This run uses the IHP SG13G2 PDK with a modified .lib file. The gates' delay, capacitance and power values were changed, so the results differ from those of the original IHP SG13G2. The other PDK files (.lef, .gds, wire RC) are unchanged.

File: config.mk
export PLATFORM = ihp-sg13g2
export DESIGN_NAME = diag_func_sequencer_flat
export DESIGN_NICKNAME = d
export VERILOG_FILES = /design/src/rtl/diag_func_sequencer_if.sv /design/src/rtl/diag_func_sequencer.sv /design/src/flat_wrapper.sv
export SDC_FILE = /design/constraint.sdc
export NUM_CORES = 1
export LEC_CHECK = 0
export BUFFER_PORTS_ARGS = -buffer_cell sg13g2_buf_2
export CAP_MARGIN = 20
export CORE_ASPECT_RATIO = 0.9
export CORE_MARGIN = 30
export CORE_UTILIZATION = 45
export DETAILED_ROUTE_END_ITERATION = 8
export LIB_FILES = /design/modified/sg13g2_stdcell_typ_1p20V_25C.lib
export PLACE_DENSITY = 0.78
export SLEW_MARGIN = 0
export SYNTH_ARGS = -nofsm -noshare
export SYNTH_HDL_FRONTEND = slang
export SYNTH_SLANG_ARGS = --single-unit
File: constraint.sdc
create_clock -name clk -period 1.1 [get_ports clk]
set_input_delay 0.165 -clock clk [delete_from_list [all_inputs] [get_ports clk]]
set_output_delay 0.165 -clock clk [all_outputs]
set_load 0.05 [all_outputs]
File: src/rtl/diag_func_sequencer_if.sv
//-----------------------------------------------------------------------------
// diag_func_sequencer_if
//
// Groups the front-end command handshake and the EBUS diagnostic signals of
// the diag_func_sequencer into one bundle.
//
//   master : front end (issues commands and master-reset requests)
//   slave  : the sequencer (drives the EBUS diagnostic lines and status)
//
// Signals
//   cmdValid    front end requests a single diagnostic function
//   cmdReady    sequencer can accept a command
//   cmdFunc     diagnostic function code, octal 000-177
//   cmdData     EBUS data for load-type functions
//   cmdDataEn   drive cmdData onto the EBUS during the strobe
//   mrStart     one-clk pulse requesting the master-reset sequence
//   ds          EBUS.ds[0:6]
//   diagStrobe  EBUS.diagStrobe
//   ebusData    EBUS data value
//   ebusDrive   EBUS data driver enable
//   busy        sequencer active or master reset pending
//   mrBusy      master-reset sequence in progress or pending
//   done        one-clk pulse per completed function
//   mrDone      one-clk pulse when the last master-reset step completes
//-----------------------------------------------------------------------------
`timescale 1ns/1ps

interface diag_func_sequencer_if;
  logic        cmdValid;
  logic        cmdReady;
  logic [6:0]  cmdFunc;
  logic [35:0] cmdData;
  logic        cmdDataEn;
  logic        mrStart;

  logic [6:0]  ds;
  logic        diagStrobe;
  logic [35:0] ebusData;
  logic        ebusDrive;
  logic        busy;
  logic        mrBusy;
  logic        done;
  logic        mrDone;

  modport master (
    output cmdValid, cmdFunc, cmdData, cmdDataEn, mrStart,
    input  cmdReady, ds, diagStrobe, ebusData, ebusDrive,
           busy, mrBusy, done, mrDone
  );

  modport slave (
    input  cmdValid, cmdFunc, cmdData, cmdDataEn, mrStart,
    output cmdReady, ds, diagStrobe, ebusData, ebusDrive,
           busy, mrBusy, done, mrDone
  );
endinterface

File: src/rtl/diag_func_sequencer.sv
//-----------------------------------------------------------------------------
// diag_func_sequencer
//
// Front-end sequencer for EBUS diagnostic functions. Each function is issued
// as: wait for the next MHZ16 tick, raise diagStrobe with ds (and optionally
// EBUS data) for STROBE_TICKS tick periods, release the bus, keep it idle for
// GAP_TICKS tick periods, then pulse done. A built-in ROM provides the
// master-reset sequence (stop clock, clear source/rate, reset parity, clear
// burst counter and CRAM diagnostic address).
//
// Parameters
//   STROBE_TICKS  tick periods diagStrobe is held high (>= 1)
//   GAP_TICKS     idle tick periods after strobe release (>= 0)
//   CNT_W         tick counter width, must hold max(STROBE_TICKS, GAP_TICKS)
//
// Ports
//   clk       EBOX master clock
//   CROBAR_N  asynchronous active-low reset
//   tick16    one-clk pulse per MHZ16 period (falling edge of MHZ16_FREE)
//   bus       diag_func_sequencer_if.slave: command handshake, master-reset
//             request, EBUS ds/diagStrobe/data outputs and status pulses
//
// Build option
//   DIAG_SEQ_KL_ENABLE_EN  when defined, the master-reset ROM is extended with
//                          067 ENABLE_KL and 076 EBUS_LOAD (11 steps);
//                          otherwise it has 9 steps ending at 051.
//-----------------------------------------------------------------------------
`timescale 1ns/1ps

module diag_func_sequencer #(
  parameter int STROBE_TICKS = 9,
  parameter int GAP_TICKS    = 4,
  parameter int CNT_W        = 4
) (
  input  logic                 clk,
  input  logic                 CROBAR_N,
  input  logic                 tick16,
  diag_func_sequencer_if.slave bus
);

`ifdef DIAG_SEQ_KL_ENABLE_EN
  localparam int ROM_LEN = 11;
`else
  localparam int ROM_LEN = 9;
`endif
  localparam int STEP_W = 4;
  localparam logic [STEP_W-1:0] LAST_STEP = STEP_W'(ROM_LEN - 1);

  typedef enum logic [2:0] {
    IDLE,
    SETUP,
    STROBE,
    GAP,
    FINISH
  } state_t;

  // Master-reset sequence, issued in index order.
  function automatic logic [6:0] rom_func(input logic [STEP_W-1:0] idx);
    case (idx)
      4'd0:    rom_func = 7'o007;  // SET_RESET
      4'd1:    rom_func = 7'o006;  // CLR_RESET
      4'd2:    rom_func = 7'o000;  // STOP_CLOCK
      4'd3:    rom_func = 7'o044;  // CLR_CLK_SRC_RATE
      4'd4:    rom_func = 7'o046;  // RESET_PAR_REGS
      4'd5:    rom_func = 7'o042;  // CLR_BURST_CTR_RH
      4'd6:    rom_func = 7'o043;  // CLR_BURST_CTR_LH
      4'd7:    rom_func = 7'o052;  // CLR_CRAM_DIAG_ADR_LH
      4'd8:    rom_func = 7'o051;  // CLR_CRAM_DIAG_ADR_RH
`ifdef DIAG_SEQ_KL_ENABLE_EN
      4'd9:    rom_func = 7'o067;  // ENABLE_KL
      4'd10:   rom_func = 7'o076;  // EBUS_LOAD
`endif
      default: rom_func = 7'o000;
    endcase
  endfunction

  // State and datapath registers (_q) with their next values (_d).
  state_t              state_q,      state_d;
  logic [STEP_W-1:0]   step_q,       step_d;
  logic [CNT_W-1:0]    cnt_q,        cnt_d;
  logic                is_rom_q,     is_rom_d;
  logic                mr_pending_q, mr_pending_d;
  logic                mr_busy_q,    mr_busy_d;
  logic [6:0]          func_q,       func_d;
  logic [35:0]         data_q,       data_d;
  logic                data_en_q,    data_en_d;
  logic [6:0]          ds_q,         ds_d;
  logic                strobe_q,     strobe_d;
  logic [35:0]         ebus_data_q,  ebus_data_d;
  logic                ebus_drive_q, ebus_drive_d;
  logic                done_q,       done_d;
  logic                mr_done_q,    mr_done_d;

  logic [CNT_W-1:0]    cnt_next;
  logic                last_step;
  logic                cmd_ready;

  assign cnt_next  = cnt_q + 1'b1;
  assign last_step = is_rom_q && (step_q == LAST_STEP);
  // A pending master reset blocks new commands even while IDLE.
  assign cmd_ready = (state_q == IDLE) && !mr_pending_q;

  //---------------------------------------------------------------------------
  // Next-state and output logic
  //---------------------------------------------------------------------------
  always_comb begin
    // NOTE: every next value defaults to its current register (pulses to 0)
    // before any branch, so no path leaves a variable unassigned and no
    // latch is inferred.
    state_d      = state_q;
    step_d       = step_q;
    cnt_d        = cnt_q;
    is_rom_d     = is_rom_q;
    mr_pending_d = mr_pending_q;
    mr_busy_d    = mr_busy_q;
    func_d       = func_q;
    data_d       = data_q;
    data_en_d    = data_en_q;
    ds_d         = ds_q;
    strobe_d     = strobe_q;
    ebus_data_d  = ebus_data_q;
    ebus_drive_d = ebus_drive_q;
    done_d       = 1'b0;
    mr_done_d    = 1'b0;

    // A master-reset request that arrives while working is remembered and
    // served on the next return to IDLE; repeats collapse into one.
    if (bus.mrStart && (state_q != IDLE)) begin
      mr_pending_d = 1'b1;
    end

    case (state_q)
      IDLE: begin
        if (bus.mrStart || mr_pending_q) begin
          // Master reset takes priority over a simultaneous command.
          mr_pending_d = 1'b0;
          mr_busy_d    = 1'b1;
          is_rom_d     = 1'b1;
          step_d       = '0;
          func_d       = rom_func('0);
          data_d       = '0;
          data_en_d    = 1'b0;
          state_d      = SETUP;
        end else if (bus.cmdValid && cmd_ready) begin
          is_rom_d     = 1'b0;
          func_d       = bus.cmdFunc;
          data_d       = bus.cmdData;
          data_en_d    = bus.cmdDataEn;
          state_d      = SETUP;
        end
      end

      SETUP: begin
        // Entered the clk after acceptance, so a tick coincident with
        // acceptance is never mistaken for the launch tick.
        if (tick16) begin
          ds_d         = func_q;
          ebus_data_d  = data_en_q ? data_q : '0;
          ebus_drive_d = data_en_q;
          strobe_d     = 1'b1;
          cnt_d        = '0;
          state_d      = STROBE;
        end
      end

      STROBE: begin
        if (tick16) begin
          if (cnt_next == CNT_W'(STROBE_TICKS)) begin
            // Release strobe, code and data together on the same tick.
            ds_d         = '0;
            strobe_d     = 1'b0;
            ebus_data_d  = '0;
            ebus_drive_d = 1'b0;
            cnt_d        = '0;
            if (GAP_TICKS == 0) begin
              done_d    = 1'b1;
              mr_done_d = last_step;
              state_d   = FINISH;
            end else begin
              state_d   = GAP;
            end
          end else begin
            cnt_d = cnt_next;
          end
        end
      end

      GAP: begin
        if (tick16) begin
          if (cnt_next == CNT_W'(GAP_TICKS)) begin
            cnt_d     = '0;
            done_d    = 1'b1;
            mr_done_d = last_step;
            state_d   = FINISH;
          end else begin
            cnt_d = cnt_next;
          end
        end
      end

      FINISH: begin
        // done/mrDone are registered on entry, so they are high exactly
        // during this single clk.
        if (is_rom_q && !last_step) begin
          step_d  = step_q + 1'b1;
          func_d  = rom_func(step_q + 1'b1);
          state_d = SETUP;
        end else begin
          if (is_rom_q) begin
            mr_busy_d = 1'b0;
          end
          is_rom_d = 1'b0;
          state_d  = IDLE;
        end
      end

      default: begin
        state_d = IDLE;
      end
    endcase
  end

  //---------------------------------------------------------------------------
  // State register
  //---------------------------------------------------------------------------
  always_ff @(posedge clk or negedge CROBAR_N) begin
    if (!CROBAR_N) begin
      state_q      <= IDLE;
      step_q       <= '0;
      cnt_q        <= '0;
      is_rom_q     <= 1'b0;
      mr_pending_q <= 1'b0;
      mr_busy_q    <= 1'b0;
      func_q       <= '0;
      data_q       <= '0;
      data_en_q    <= 1'b0;
      ds_q         <= '0;
      strobe_q     <= 1'b0;
      ebus_data_q  <= '0;
      ebus_drive_q <= 1'b0;
      done_q       <= 1'b0;
      mr_done_q    <= 1'b0;
    end else begin
      // NOTE: non-blocking assignments so every register samples the
      // pre-edge values computed above, independent of statement order.
      state_q      <= state_d;
      step_q       <= step_d;
      cnt_q        <= cnt_d;
      is_rom_q     <= is_rom_d;
      mr_pending_q <= mr_pending_d;
      mr_busy_q    <= mr_busy_d;
      func_q       <= func_d;
      data_q       <= data_d;
      data_en_q    <= data_en_d;
      ds_q         <= ds_d;
      strobe_q     <= strobe_d;
      ebus_data_q  <= ebus_data_d;
      ebus_drive_q <= ebus_drive_d;
      done_q       <= done_d;
      mr_done_q    <= mr_done_d;
    end
  end

  //---------------------------------------------------------------------------
  // Outputs: all EBUS lines come straight from registers, so an asserted
  // CROBAR_N clears them immediately without waiting for clk.
  //---------------------------------------------------------------------------
  assign bus.cmdReady   = cmd_ready;
  assign bus.ds         = ds_q;
  assign bus.diagStrobe = strobe_q;
  assign bus.ebusData   = ebus_data_q;
  assign bus.ebusDrive  = ebus_drive_q;
  assign bus.busy       = (state_q != IDLE) || mr_pending_q;
  assign bus.mrBusy     = mr_busy_q || mr_pending_q;
  assign bus.done       = done_q;
  assign bus.mrDone     = mr_done_q;

endmodule

File: src/flat_wrapper.sv
// flat-port wrapper written by rule: the top's interface ports become plain ports
module diag_func_sequencer_flat 
#(
  parameter int STROBE_TICKS = 9,
  parameter int GAP_TICKS    = 4,
  parameter int CNT_W        = 4
)
  (clk, CROBAR_N, tick16, bus_cmdValid, bus_cmdFunc, bus_cmdData, bus_cmdDataEn, bus_mrStart, bus_cmdReady, bus_ds, bus_diagStrobe, bus_ebusData, bus_ebusDrive, bus_busy, bus_mrBusy, bus_done, bus_mrDone);
  diag_func_sequencer_if bus_i ();
  input  logic clk;
  input  logic CROBAR_N;
  input  logic tick16;
  input wire logic [$bits(bus_i.cmdValid)-1:0] bus_cmdValid;
  input wire logic [$bits(bus_i.cmdFunc)-1:0] bus_cmdFunc;
  input wire logic [$bits(bus_i.cmdData)-1:0] bus_cmdData;
  input wire logic [$bits(bus_i.cmdDataEn)-1:0] bus_cmdDataEn;
  input wire logic [$bits(bus_i.mrStart)-1:0] bus_mrStart;
  output wire logic [$bits(bus_i.cmdReady)-1:0] bus_cmdReady;
  output wire logic [$bits(bus_i.ds)-1:0] bus_ds;
  output wire logic [$bits(bus_i.diagStrobe)-1:0] bus_diagStrobe;
  output wire logic [$bits(bus_i.ebusData)-1:0] bus_ebusData;
  output wire logic [$bits(bus_i.ebusDrive)-1:0] bus_ebusDrive;
  output wire logic [$bits(bus_i.busy)-1:0] bus_busy;
  output wire logic [$bits(bus_i.mrBusy)-1:0] bus_mrBusy;
  output wire logic [$bits(bus_i.done)-1:0] bus_done;
  output wire logic [$bits(bus_i.mrDone)-1:0] bus_mrDone;
  assign bus_i.cmdValid = bus_cmdValid;
  assign bus_i.cmdFunc = bus_cmdFunc;
  assign bus_i.cmdData = bus_cmdData;
  assign bus_i.cmdDataEn = bus_cmdDataEn;
  assign bus_i.mrStart = bus_mrStart;
  assign bus_cmdReady = bus_i.cmdReady;
  assign bus_ds = bus_i.ds;
  assign bus_diagStrobe = bus_i.diagStrobe;
  assign bus_ebusData = bus_i.ebusData;
  assign bus_ebusDrive = bus_i.ebusDrive;
  assign bus_busy = bus_i.busy;
  assign bus_mrBusy = bus_i.mrBusy;
  assign bus_done = bus_i.done;
  assign bus_mrDone = bus_i.mrDone;
  diag_func_sequencer #(.STROBE_TICKS(STROBE_TICKS), .GAP_TICKS(GAP_TICKS), .CNT_W(CNT_W)) u_core (.clk(clk), .CROBAR_N(CROBAR_N), .tick16(tick16), .bus(bus_i));
endmodule
File: ihp-sg13g2_excerpts/config.mk
# Excerpt of ihp-sg13g2/config.mk
# The design's config.mk overrides what is set with ?=.
export DONT_USE_CELLS += \
sg13g2_lgcp_1 \
sg13g2_sighold \
sg13g2_slgcp_1 \
sg13g2_dfrbp_2
export CORE_MARGIN ?= 17.5
export PLACE_DENSITY ?= 0.65
export MIN_ROUTING_LAYER    ?= Metal2
export MAX_ROUTING_LAYER    ?= Metal5
File: ihp-sg13g2_excerpts/tech.lef
# Excerpt of ihp-sg13g2/lef/sg13g2_tech.lef
LAYER Metal2
  TYPE ROUTING ;
  DIRECTION VERTICAL ;
  PITCH 0.48 ;
  WIDTH 0.20 ;
END Metal2
LAYER Metal3
  TYPE ROUTING ;
  DIRECTION HORIZONTAL ;
  PITCH 0.42 ;
  WIDTH 0.20 ;
END Metal3
LAYER Metal4
  TYPE ROUTING ;
  DIRECTION VERTICAL ;
  PITCH 0.48 ;
  WIDTH 0.20 ;
END Metal4
LAYER Metal5
  TYPE ROUTING ;
  DIRECTION HORIZONTAL ;
  PITCH 0.42 ;
  WIDTH 0.20 ;
END Metal5
# Excerpt of ihp-sg13g2/lef/sg13g2_stdcell.lef
SITE CoreSite
  CLASS CORE ;
  SIZE 0.48 BY 3.78 ;
END CoreSite
File: ihp-sg13g2_excerpts/setRC.tcl
# Excerpt of ihp-sg13g2/setRC.tcl
# Resistance in kohm and capacitance in pF, per um of wire. Final timing uses extracted values instead.
set_layer_rc -layer Metal2 -resistance 2.53519E-03 -capacitance 1.69121E-04
set_layer_rc -layer Metal3 -resistance 1.54329E-03 -capacitance 1.82832E-04
set_layer_rc -layer Metal4 -resistance 6.31424E-04 -capacitance 1.66454E-04
set_layer_rc -layer Metal5 -resistance 6.84051E-04 -capacitance 8.57431E-05
set_wire_rc -signal -resistance 2.07259E-03 -capacitance 1.73072E-04
set_wire_rc -clock -resistance 2.48603E-03 -capacitance 1.44812E-04
File: ihp-sg13g2_excerpts/modified/cells.lib
/* modified .lib (not the original values) */
/* Excerpt of the modified library that the flow read. Cells: for some kinds of gate, the type with
   the most total area after synthesis. Some cells of the worst setup path after layout are
   included. Delay tables are given for some arcs of that path, cut to the rows and columns near its
   slews and loads. The other tables are samples, cut to their first index points. Other cells,
   attributes and tables are omitted. */
/* /design/modified/sg13g2_stdcell_typ_1p20V_25C.lib (modified) */
library (sg13g2_stdcell_typ_1p20V_25C) {
  delay_model : table_lookup;
  capacitive_load_unit (1,pf);
  leakage_power_unit : "1pW";
  time_unit : "1ns";
  voltage_unit : "1V";
  nom_voltage : 1.2;
  power_lut_template (POWER_7x7ds1) {
    variable_1 : input_transition_time;
    variable_2 : total_output_net_capacitance;
  }
  lu_table_template (TIMING_DELAY_7x7ds1) {
    variable_1 : input_net_transition;
    variable_2 : total_output_net_capacitance;
  }
  power_lut_template (passive_POWER_7x1ds1) {
    variable_1 : input_transition_time;
  }
  cell (sg13g2_a22oi_1) {
    area : 10.8486;
    cell_leakage_power : 88.8736;
    pin (Y) {
      direction : "output";
      function : "!((A1*A2)+(B1*B2))";
      max_capacitance : 0.3;
      timing () {
        related_pin : "A1";
        timing_sense : negative_unate;
        timing_type : combinational;
        cell_rise (TIMING_DELAY_7x7ds1) {
          index_1 ("0.0186, 0.0966, 0.174");
          index_2 ("0.001, 0.0234");
          values ( \
            "0.0605643, 0.207816", \
            "0.0918714, 0.245119", \
            "0.110489, 0.276168" \
          );
        }
      }
      internal_power () {
        related_pin : "B2";
        rise_power (POWER_7x7ds1) {
          index_1 ("0.0186, 0.0966");
          index_2 ("0.001, 0.0234, 0.039");
          values ( \
            "0.00200005, 0.00218891, 0.00217979", \
            "0.00179538, 0.00201414, 0.00206084" \
          );
        }
      }
    }
    pin (A1) {
      direction : "input";
      capacitance : 0.00384848;
      rise_capacitance : 0.00381991;
      fall_capacitance : 0.00387705;
    }
    pin (A2) {
      direction : "input";
      capacitance : 0.00383866;
      rise_capacitance : 0.00390235;
      fall_capacitance : 0.00377497;
    }
    pin (B1) {
      direction : "input";
      capacitance : 0.00376696;
      rise_capacitance : 0.00393706;
      fall_capacitance : 0.00359687;
    }
    pin (B2) {
      direction : "input";
      capacitance : 0.00373908;
      rise_capacitance : 0.0038177;
      fall_capacitance : 0.00366048;
    }
  }
  cell (sg13g2_and2_1) {
    area : 9.072;
    cell_leakage_power : 129.353;
    pin (X) {
      direction : "output";
      function : "(A*B)";
      max_capacitance : 0.3;
      timing () {
        related_pin : "A";
        timing_sense : positive_unate;
        timing_type : combinational;
        cell_rise (TIMING_DELAY_7x7ds1) {
          index_1 ("0.0186, 0.0966, 0.174");
          index_2 ("0.001, 0.0234, 0.039");
          values ( \
            "0.0450823, 0.0918558, 0.121574", \
            "0.0669713, 0.114407, 0.144073", \
            "0.0813355, 0.129333, 0.159153" \
          );
        }
      }
    }
    pin (A) {
      direction : "input";
      capacitance : 0.00264426;
      rise_capacitance : 0.00264614;
      fall_capacitance : 0.00264237;
    }
    pin (B) {
      direction : "input";
      capacitance : 0.00263756;
      rise_capacitance : 0.00269308;
      fall_capacitance : 0.00258205;
    }
  }
  cell (sg13g2_buf_16) {
    area : 45.36;
    cell_leakage_power : 1593.2;
    pin (X) {
      direction : "output";
      function : "A";
      max_capacitance : 4.8;
    }
    pin (A) {
      direction : "input";
      capacitance : 0.0208009;
      rise_capacitance : 0.0211497;
      fall_capacitance : 0.0204521;
    }
  }
  cell (sg13g2_buf_2) {
    area : 9.072;
    pin (X) {
      direction : "output";
      function : "A";
      max_capacitance : 0.6;
      timing () {
        related_pin : "A";
        timing_sense : positive_unate;
        timing_type : combinational;
        cell_rise (TIMING_DELAY_7x7ds1) {
          index_1 ("0.0186, 0.0966, 0.174, 0.3294");
          index_2 ("0.001, 0.0468");
          values ( \
            "0.056629, 0.127464", \
            "0.0944435, 0.16637", \
            "0.11891, 0.192333", \
            "0.15432, 0.232014" \
          );
        }
      }
    }
    pin (A) {
      direction : "input";
      capacitance : 0.0031955;
      rise_capacitance : 0.00324886;
      fall_capacitance : 0.00314213;
    }
  }
  cell (sg13g2_buf_8) {
    area : 23.5872;
    pin (X) {
      direction : "output";
      function : "A";
      max_capacitance : 2.4;
      timing () {
        related_pin : "A";
        timing_sense : positive_unate;
        timing_type : combinational;
        cell_fall (TIMING_DELAY_7x7ds1) {
          index_1 ("0.0186, 0.0966");
          index_2 ("0.001, 0.1872");
          values ( \
            "0.0636712, 0.12987", \
            "0.1012, 0.168621" \
          );
        }
      }
    }
    pin (A) {
      direction : "input";
      capacitance : 0.0104503;
      rise_capacitance : 0.0106248;
      fall_capacitance : 0.0102757;
    }
  }
  cell (sg13g2_dfrbpq_1) {
    area : 48.9888;
    cell_leakage_power : 347.151;
    pin (Q) {
      direction : "output";
      function : "IQ";
      max_capacitance : 0.3;
    }
    pin (CLK) {
      direction : "input";
      capacitance : 0.00307434;
      rise_capacitance : 0.00329598;
      fall_capacitance : 0.00281577;
      internal_power () {
        rise_power (passive_POWER_7x1ds1) {
          index_1 ("0.0186, 0.0966, 0.174");
          values ( \
            "0.0107154, 0.0103407, 0.0103663" \
          );
        }
      }
    }
    pin (D) {
      direction : "input";
      capacitance : 0.00157578;
      rise_capacitance : 0.00156458;
      fall_capacitance : 0.00158699;
    }
    pin (RESET_B) {
      direction : "input";
      capacitance : 0.00564619;
      rise_capacitance : 0.00565721;
      fall_capacitance : 0.005637;
    }
    ff (IQ,IQN) {
      clear : "RESET_B'";
      clocked_on : "CLK";
      next_state : "D";
    }
  }
  cell (sg13g2_dfrbpq_2) {
    area : 50.8032;
    pin (Q) {
      direction : "output";
      function : "IQ";
      max_capacitance : 0.6;
      timing () {
        related_pin : "CLK";
        timing_sense : non_unate;
        timing_type : rising_edge;
        cell_fall (TIMING_DELAY_7x7ds1) {
          index_1 ("0.0186, 0.0966");
          index_2 ("0.001, 0.0468");
          values ( \
            "0.123429, 0.169585", \
            "0.151236, 0.197339" \
          );
        }
      }
    }
    pin (CLK) {
      direction : "input";
      capacitance : 0.00308476;
      rise_capacitance : 0.00330677;
      fall_capacitance : 0.00282574;
    }
    pin (D) {
      direction : "input";
      capacitance : 0.00157984;
      rise_capacitance : 0.0015688;
      fall_capacitance : 0.0015909;
    }
    pin (RESET_B) {
      direction : "input";
      capacitance : 0.0056951;
      rise_capacitance : 0.0057066;
      fall_capacitance : 0.00568552;
    }
    ff (IQ,IQN) {
      clear : "RESET_B'";
      clocked_on : "CLK";
      next_state : "D";
    }
  }
  cell (sg13g2_inv_1) {
    area : 5.4432;
    cell_leakage_power : 39.692;
    pin (Y) {
      direction : "output";
      function : "!(A)";
      max_capacitance : 0.3;
      internal_power () {
        related_pin : "A";
        rise_power (POWER_7x7ds1) {
          index_1 ("0.0186, 0.0966, 0.174");
          index_2 ("0.001, 0.0234, 0.039");
          values ( \
            "0.00142727, 0.00183538, 0.00182977", \
            "0.00142684, 0.0016082, 0.00168026", \
            "0.00159932, 0.00155584, 0.00159937" \
          );
        }
      }
    }
    pin (A) {
      direction : "input";
      capacitance : 0.0040431;
      rise_capacitance : 0.00411607;
      fall_capacitance : 0.00397015;
    }
  }
  cell (sg13g2_inv_4) {
    area : 10.8864;
    pin (Y) {
      direction : "output";
      function : "!(A)";
      max_capacitance : 1.2;
      timing () {
        related_pin : "A";
        timing_sense : negative_unate;
        timing_type : combinational;
        cell_fall (TIMING_DELAY_7x7ds1) {
          index_1 ("0.0186, 0.0966, 0.174");
          index_2 ("0.001, 0.0936");
          values ( \
            "0.0185416, 0.0822103", \
            "0.0364575, 0.134152", \
            "0.0455246, 0.172855" \
          );
        }
      }
    }
    pin (A) {
      direction : "input";
      capacitance : 0.0158218;
      rise_capacitance : 0.0161054;
      fall_capacitance : 0.0155379;
    }
  }
  cell (sg13g2_mux2_1) {
    area : 18.144;
    cell_leakage_power : 335.021;
    pin (X) {
      direction : "output";
      function : "(!S*A0)+(S*A1)";
      max_capacitance : 0.3;
      timing () {
        related_pin : "A0";
        timing_sense : positive_unate;
        timing_type : combinational;
        cell_rise (TIMING_DELAY_7x7ds1) {
          index_1 ("0.0186, 0.0966, 0.174");
          index_2 ("0.001, 0.0234, 0.039");
          values ( \
            "0.0629876, 0.119291, 0.154682", \
            "0.0913016, 0.14787, 0.183338", \
            "0.110569, 0.16785, 0.203431" \
          );
        }
      }
    }
    pin (A0) {
      direction : "input";
      capacitance : 0.00305861;
      rise_capacitance : 0.00310531;
      fall_capacitance : 0.00301189;
    }
    pin (A1) {
      direction : "input";
      capacitance : 0.00317307;
      rise_capacitance : 0.00321959;
      fall_capacitance : 0.00312655;
    }
    pin (S) {
      direction : "input";
      capacitance : 0.00555534;
      rise_capacitance : 0.00560625;
      fall_capacitance : 0.00550443;
    }
  }
  cell (sg13g2_nand4_1) {
    area : 10.8864;
    cell_leakage_power : 124.538;
    pin (Y) {
      direction : "output";
      function : "!(A*B*C*D)";
      max_capacitance : 0.3;
      timing () {
        related_pin : "A";
        timing_sense : negative_unate;
        timing_type : combinational;
        cell_rise (TIMING_DELAY_7x7ds1) {
          index_1 ("0.0186, 0.0966");
          index_2 ("0.001, 0.0234");
          values ( \
            "0.0220761, 0.0735094", \
            "0.0425455, 0.108538" \
          );
        }
      }
    }
    pin (A) {
      direction : "input";
      capacitance : 0.00416299;
      rise_capacitance : 0.00420858;
      fall_capacitance : 0.00411739;
    }
    pin (B) {
      direction : "input";
      capacitance : 0.00436499;
      rise_capacitance : 0.00450512;
      fall_capacitance : 0.00422485;
    }
    pin (C) {
      direction : "input";
      capacitance : 0.00439215;
      rise_capacitance : 0.00455071;
      fall_capacitance : 0.00423359;
    }
    pin (D) {
      direction : "input";
      capacitance : 0.00434904;
      rise_capacitance : 0.00452584;
      fall_capacitance : 0.00417226;
    }
  }
  cell (sg13g2_nor2_1) {
    area : 7.2576;
    cell_leakage_power : 70.485;
    pin (Y) {
      direction : "output";
      function : "!(A+B)";
      max_capacitance : 0.3;
    }
    pin (A) {
      direction : "input";
      capacitance : 0.0040137;
      rise_capacitance : 0.00397608;
      fall_capacitance : 0.00405132;
    }
    pin (B) {
      direction : "input";
      capacitance : 0.00385316;
      rise_capacitance : 0.00395046;
      fall_capacitance : 0.00375585;
    }
  }
  cell (sg13g2_nor2b_2) {
    area : 12.7008;
    pin (Y) {
      direction : "output";
      function : "!(A+!B_N)";
      max_capacitance : 0.6;
      timing () {
        related_pin : "B_N";
        timing_sense : positive_unate;
        timing_type : combinational;
        cell_rise (TIMING_DELAY_7x7ds1) {
          index_1 ("0.0186, 0.0966");
          index_2 ("0.001, 0.0468, 0.078");
          values ( \
            "0.0848419, 0.231101, 0.328082", \
            "0.125911, 0.272297, 0.369587" \
          );
        }
      }
    }
    pin (A) {
      direction : "input";
      capacitance : 0.00748658;
      rise_capacitance : 0.00769293;
      fall_capacitance : 0.00728024;
    }
    pin (B_N) {
      direction : "input";
      capacitance : 0.00353822;
      rise_capacitance : 0.00359703;
      fall_capacitance : 0.00347941;
    }
  }
  cell (sg13g2_nor3_2) {
    area : 16.3296;
    pin (Y) {
      direction : "output";
      function : "!(A+B+C)";
      max_capacitance : 0.6;
      timing () {
        related_pin : "B";
        timing_sense : negative_unate;
        timing_type : combinational;
        cell_rise (TIMING_DELAY_7x7ds1) {
          index_1 ("0.0186, 0.0966, 0.174");
          index_2 ("0.001, 0.0468");
          values ( \
            "0.0698733, 0.290947", \
            "0.0963831, 0.322367", \
            "0.112109, 0.350649" \
          );
        }
      }
    }
    pin (A) {
      direction : "input";
      capacitance : 0.00760279;
      rise_capacitance : 0.00751596;
      fall_capacitance : 0.00768962;
    }
    pin (B) {
      direction : "input";
      capacitance : 0.00759238;
      rise_capacitance : 0.0075902;
      fall_capacitance : 0.00759454;
    }
    pin (C) {
      direction : "input";
      capacitance : 0.00735484;
      rise_capacitance : 0.00758096;
      fall_capacitance : 0.00712871;
    }
  }
  cell (sg13g2_o21ai_1) {
    area : 9.072;
    cell_leakage_power : 79.7832;
    pin (Y) {
      direction : "output";
      function : "!((A1+A2)*B1)";
      max_capacitance : 0.3;
      timing () {
        related_pin : "A1";
        timing_sense : negative_unate;
        timing_type : combinational;
        cell_rise (TIMING_DELAY_7x7ds1) {
          index_1 ("0.0186, 0.0966, 0.174");
          index_2 ("0.001, 0.0234, 0.039");
          values ( \
            "0.0501311, 0.16772, 0.248238", \
            "0.0715112, 0.192024, 0.272754", \
            "0.085413, 0.212824, 0.293849" \
          );
        }
      }
    }
    pin (A1) {
      direction : "input";
      capacitance : 0.00414701;
      rise_capacitance : 0.00426094;
      fall_capacitance : 0.00403307;
    }
    pin (A2) {
      direction : "input";
      capacitance : 0.00410894;
      rise_capacitance : 0.00433887;
      fall_capacitance : 0.003879;
    }
    pin (B1) {
      direction : "input";
      capacitance : 0.00394784;
      rise_capacitance : 0.00405853;
      fall_capacitance : 0.00383716;
    }
  }
  cell (sg13g2_or2_1) {
    area : 9.072;
    cell_leakage_power : 72.3838;
    pin (X) {
      direction : "output";
      function : "(A+B)";
      max_capacitance : 0.3;
      timing () {
        related_pin : "A";
        timing_sense : positive_unate;
        timing_type : combinational;
        cell_rise (TIMING_DELAY_7x7ds1) {
          index_1 ("0.0186, 0.0966, 0.174");
          index_2 ("0.001, 0.0234");
          values ( \
            "0.0603124, 0.130905", \
            "0.100078, 0.17123", \
            "0.125722, 0.197804" \
          );
        }
      }
    }
    pin (A) {
      direction : "input";
      capacitance : 0.00325875;
      rise_capacitance : 0.00324628;
      fall_capacitance : 0.00327121;
    }
    pin (B) {
      direction : "input";
      capacitance : 0.0030322;
      rise_capacitance : 0.00310063;
      fall_capacitance : 0.00296376;
    }
  }
  cell (sg13g2_xor2_1) {
    area : 14.5152;
    cell_leakage_power : 177.424;
    pin (X) {
      direction : "output";
      function : "(A^B)";
      max_capacitance : 0.3;
      timing () {
        related_pin : "A";
        timing_sense : non_unate;
        timing_type : combinational;
        cell_rise (TIMING_DELAY_7x7ds1) {
          index_1 ("0.0186, 0.0966, 0.174");
          index_2 ("0.001, 0.0234");
          values ( \
            "0.04933, 0.16016", \
            "0.0733653, 0.187964", \
            "0.088074, 0.211369" \
          );
        }
      }
    }
    pin (A) {
      direction : "input";
      capacitance : 0.00540055;
      rise_capacitance : 0.00546483;
      fall_capacitance : 0.00533627;
    }
    pin (B) {
      direction : "input";
      capacitance : 0.00482747;
      rise_capacitance : 0.00490376;
      fall_capacitance : 0.00475118;
    }
  }
}
# results with the modified .lib
; ---- The excerpt's cells in the synthesized netlist
[synth_cells_by_type]
columns = cell_type, count, total_area_um2
row1 = dfrbpq_1, 105, 5143.8
row2 = a22oi_1, 85, 922.1
row3 = inv_1, 90, 489.9
row4 = buf_16, 6, 272.2
row5 = o21ai_1, 19, 172.4
row6 = nand4_1, 7, 76.2
row7 = buf_8, 3, 70.8
row8 = nor2_1, 8, 58.1
row9 = mux2_1, 3, 54.4
row10 = buf_2, 5, 45.4
row11 = xor2_1, 3, 43.5
row12 = and2_1, 4, 36.3
row13 = or2_1, 4, 36.3
row14 = nor3_2, 2, 32.7
row15 = nor2b_2, 1, 12.7
row16 = inv_4, 1, 10.9
row17 = other types (20), 65, 722.1
row18 = all cells, 411, 8199.7

; ---- Slew, load and delay along the final worst setup path
; Loads are pin plus wire capacitance. Wire resistance can move a delay away from a plain table lookup.
[layout_path_start]
kind = register -> output
launch_clock_arrival_ns = 0.3235
[layout_path_arcs]
columns = cell_type, arc, edges, input_wire_delay_ns, in_slew_ns, load_pF, arc_delay_ns
row1 = dfrbpq_2, CLK->Q, rise->fall, 0.0000, 0.0324, 0.0186, 0.1460
row2 = nor3_2, B->Y, fall->rise, 0.0001, 0.0305, 0.0089, 0.1120
row3 = buf_2, A->X, rise->rise, 0.0001, 0.0979, 0.0126, 0.1130
row4 = nor2b_2, B_N->Y, rise->rise, 0.0002, 0.0393, 0.0284, 0.1832
row5 = inv_4, A->Y, rise->fall, 0.0002, 0.1447, 0.0122, 0.0561
row6 = buf_8, A->X, fall->fall, 0.0001, 0.0391, 0.0550, 0.0921
[layout_capture]
arrival_time_ns = 1.0282
required_ns = 0.9350
path_slack_ns = -0.0932

# results with the modified .lib
==> impl_metrics.json <==
{
  "start_util_pct": 46.4,
  "drt-total-wl_um": 18200,
  "clockPowerShare_pct": 29.3,
  "violations": "max-fanout violations, negative setup slack",
  "grt.overflow.total": 0,
  "startpoint": "u_core.state_q[1]$_DFFE_PN0P_",
  "cts_tree": "done",
  "instances_no_fill": 610,
  "insertion_delay_ns": 0.33,
  "clock-sinks": 105,
  "grt_pass1_vias": 3857,
  "ys_warn_count": 1,
  "drv_fanout": 1,
  "worstMarginPinSlew_ns": 0.330,
  "p_leak_nw": 478,
  "crit_arrival_ns": 1.03,
  "cp-start-kind": "flop",
  "fmax_ghz": 0.838,
  "p_int_mw": 8.83,
  "antenna_cells": 0,
  "gr-usage-all-layers_pct": 6.31,
  "routed-wl-metal4_um": 353,
  "wire_per_inst_um": 29.9,
  "r2r_slack_ns": -0.08,
  "ant_nets": 0,
  "dp_hpwl_um": 13900,
  "setup_ws_ns": -0.0932,
  "ys_ff_latch": 105,
  "place_inst": 554,
  "viasPerCell": 5.91,
  "hold_viol_final": 0,
  "syn_avg_cell_area_um2": 20.0,
  "fin_crit_ns": 1.19,
  "p_switching_mw": 2.96,
  "cp-end-kind": "primary output",
  "p_per_area_nw_per_um2": 1130,
  "die_w_um": 202,
  "antenna_found_initial": 0,
  "port_buffers": 98,
  "synthTopCellsByArea": "dfrbpq_1, a22oi_1, inv_1",
  "swShare_pct": 25.1,
  "timing.rr.end": "u_core.cnt_q[1]$_DFFE_PN0P_",
  "fin_worst_skew_ns": 0.00811,
  "worst-r2r-cell-count": 9,
  "fin_nets": 646,
  "critPathKind": "flop to primary output",
  "ir_worst_vdd_v": 0.0116,
  "utilization_pct": 59.2,
  "rsz0062_at_grt": "true",
  "hold_path.class": "input pin to flop",
  "finalCritPeriodShare_pct": 108,
  "slew_viol_final": 0,
  "required_ns": 0.94,
  "holdPathStages": 3,
  "taps": 0,
  "synth_top_area_share_pct": 62.7,
  "synth_top_area_cell": "dfrbpq_1",
  "cts_buffers": 17,
  "num-fill-cells": 897,
  "status": "finished, violations left",
  "crit_path_end": "bus_busy",
  "route.detailed.drc": 0,
  "place_congestion": 0.561,
  "fp.dieArea_um2": 38100,
  "syn-num-nets": 460,
  "wl_metal2_um": 9500,
  "post_route_cells_drive_above_1_share_pct": 30.3,
  "critical_path.max_fanout": 3,
  "cts.clk_slew.worst_paths_ns": 0.03,
  "area_growth_pct": 27.6,
  "setup_violations": 33,
  "synth_area_um2": 8200,
  "worstReg2RegStart": "u_core.state_q[0]$_DFFE_PN0P_",
  "grt_pass1_wl_um": 27300,
  "grt_max_degree": 17,
  "h-tree-depth": 4,
  "drtPass1Iterations": 4,
  "chipHeight_um": 188,
  "combPwrFrac_pct": 18.2,
  "clock-root-buffer": "buf_8",
  "num_vias": 3603,
  "pwr-share-seq_pct": 52.5,
  "max-cap-violations": 0,
  "io_pins": 99,
  "rows": 33,
  "postSynthCellCount": 411,
  "seq_area_frac_synth_pct": 62.7,
  "core_um2": 17700,
  "synth_cell_type_count": 36,
  "drt-initial-drc-count": 223,
  "max-slew-margin-rel_pct": 86.8,
  "clk_path_buf_depth": 2,
  "wl_metal3_um": 8370
}
==> sequential cells by signal, indices dropped and copies added (netlist names) <==
signal and cells:
u_core.bus.ds 7, u_core.bus.mrDone 1, u_core.bus.ebusDrive 1, u_core.mr_busy_q 1, u_core.func_q 7, u_core.cnt_q 4
u_core.mr_pending_q 1, u_core.bus.done 1, u_core.state_q 3, u_core.bus.diagStrobe 1, u_core.is_rom_q 1, u_core.data_en_q 1
u_core.step_q 4, u_core.data_q 36, u_core.bus.ebusData 36
==> cell type report <==
type,instances,area (um^2),area share [%]
Timing Repair Buffer,192,1900,18.2
Multi-Input combinational cell,189,2020,19.3
Clock buffer,32,871,8.32
Sequential cell,105,5150,49.2
Inverter,92,524,5.01
==> critical path, stage by stage (launching register included) <==
cell      delay (ns)
dfrbpq_2        0.15
nor3_2          0.11
buf_2           0.11
nor2b_2         0.18
inv_4           0.06
buf_8           0.09
==> cells in the mapped netlist (all sizes together) <==
master	count
dfrbpq	105
inv	92
a22oi	85
buf	25
o21ai	19
nand2	10
nor2	10
nand3	8
nand4	7
a21oi	6
and2	5
nand2b	5
nor2b	5
a21o	4
nor3	4
or2	4
mux2	3
nor4	3
xor2	3
and3	2
nand3b	2
xnor2	2
a221oi	1
and4	1
==> routing by layer <==
metal / share of wire [%] / track usage (%) / vias up
Metal1: - / - / 1880
Metal2: 52 / 15.0 / 1665
Metal3: 46 / 10.5 / 58
Metal4: 1.9 / 0.284 / 0
Metal5: 0 / 0 / -
==> metrics by stage <==
stage	worst slack [ns]	hold WS, ns	total power, mW	TNS (ns)	cell area (um^2)
after floorplan	0.00370	0.204	7.58	0	8210
after detailed placement	-0.0733	0.230	8.16	-1.35	9190
after CTS	-0.106	0.00787	11.8	-0.259	10400
after global placement	-0.00705	0.224	8.08	-0.0451	9190
final	-0.0932	0.0290	11.8	-0.616	10500
after global routing	-0.149	0.000223	12.2	-3.54	10500
==> power groups by stage <==
stage / clock, mW / combinational [mW] / sequential (mW)
finish: 3.45 / 2.14 / 6.19
global route: 3.65 / 2.32 / 6.24
floorplan: 0 / 1.15 / 6.43
CTS: 3.51 / 2.06 / 6.19
detailed placement: 0 / 1.87 / 6.28
global placement: 0 / 1.82 / 6.26
==> worst min-delay path by stage <==
stage / start / to / slack (ns)
after floorplan: u_core.func_q[1]$_DFFE_PN0P_ / u_core.func_q[1]$_DFFE_PN0P_ / 0.20
after global placement: u_core.func_q[1]$_DFFE_PN0P_ / u_core.func_q[1]$_DFFE_PN0P_ / 0.22
after detailed placement: u_core.func_q[1]$_DFFE_PN0P_ / u_core.func_q[1]$_DFFE_PN0P_ / 0.23
after CTS: bus_cmdData[23] / u_core.data_q[23]$_DFFE_PN0P_ / 0.008
after global routing: bus_cmdData[23] / u_core.data_q[23]$_DFFE_PN0P_ / 0.0002
final: bus_cmdData[11] / u_core.data_q[11]$_DFFE_PN0P_ / 0.03
==> cell families after synthesis <==
kind of cell    Yosys count  share of synthesized area [%]
flops                   105                           62.7
buf+inv                 117                           12.9
mux                       3                          0.664
compound gates          115                           14.9
simple gates             66                           7.92
xor+xnor                  5                          0.885
==> cell usage in the layout (no fill, tap or decap), types with 7 or more instances in the layout <==
cell,count
buf_2,127
buf_4,8
buf_1,57
inv_1,89
nand3_1,8
o21ai_1,19
nor2_1,8
nand4_1,7
nand2_1,9
buf_16,16
buf_8,14
dfrbpq_1,102
a22oi_1,85
==> timing repair <==
item	in CTS	in global routing
setup buffers	18	6
hold buffers	2	0
pin swaps	9	11
hold endpoints to repair	2	0
gates resized for setup	24	13
setup endpoints to repair	44	88
(Power assumes the default switching activity.)
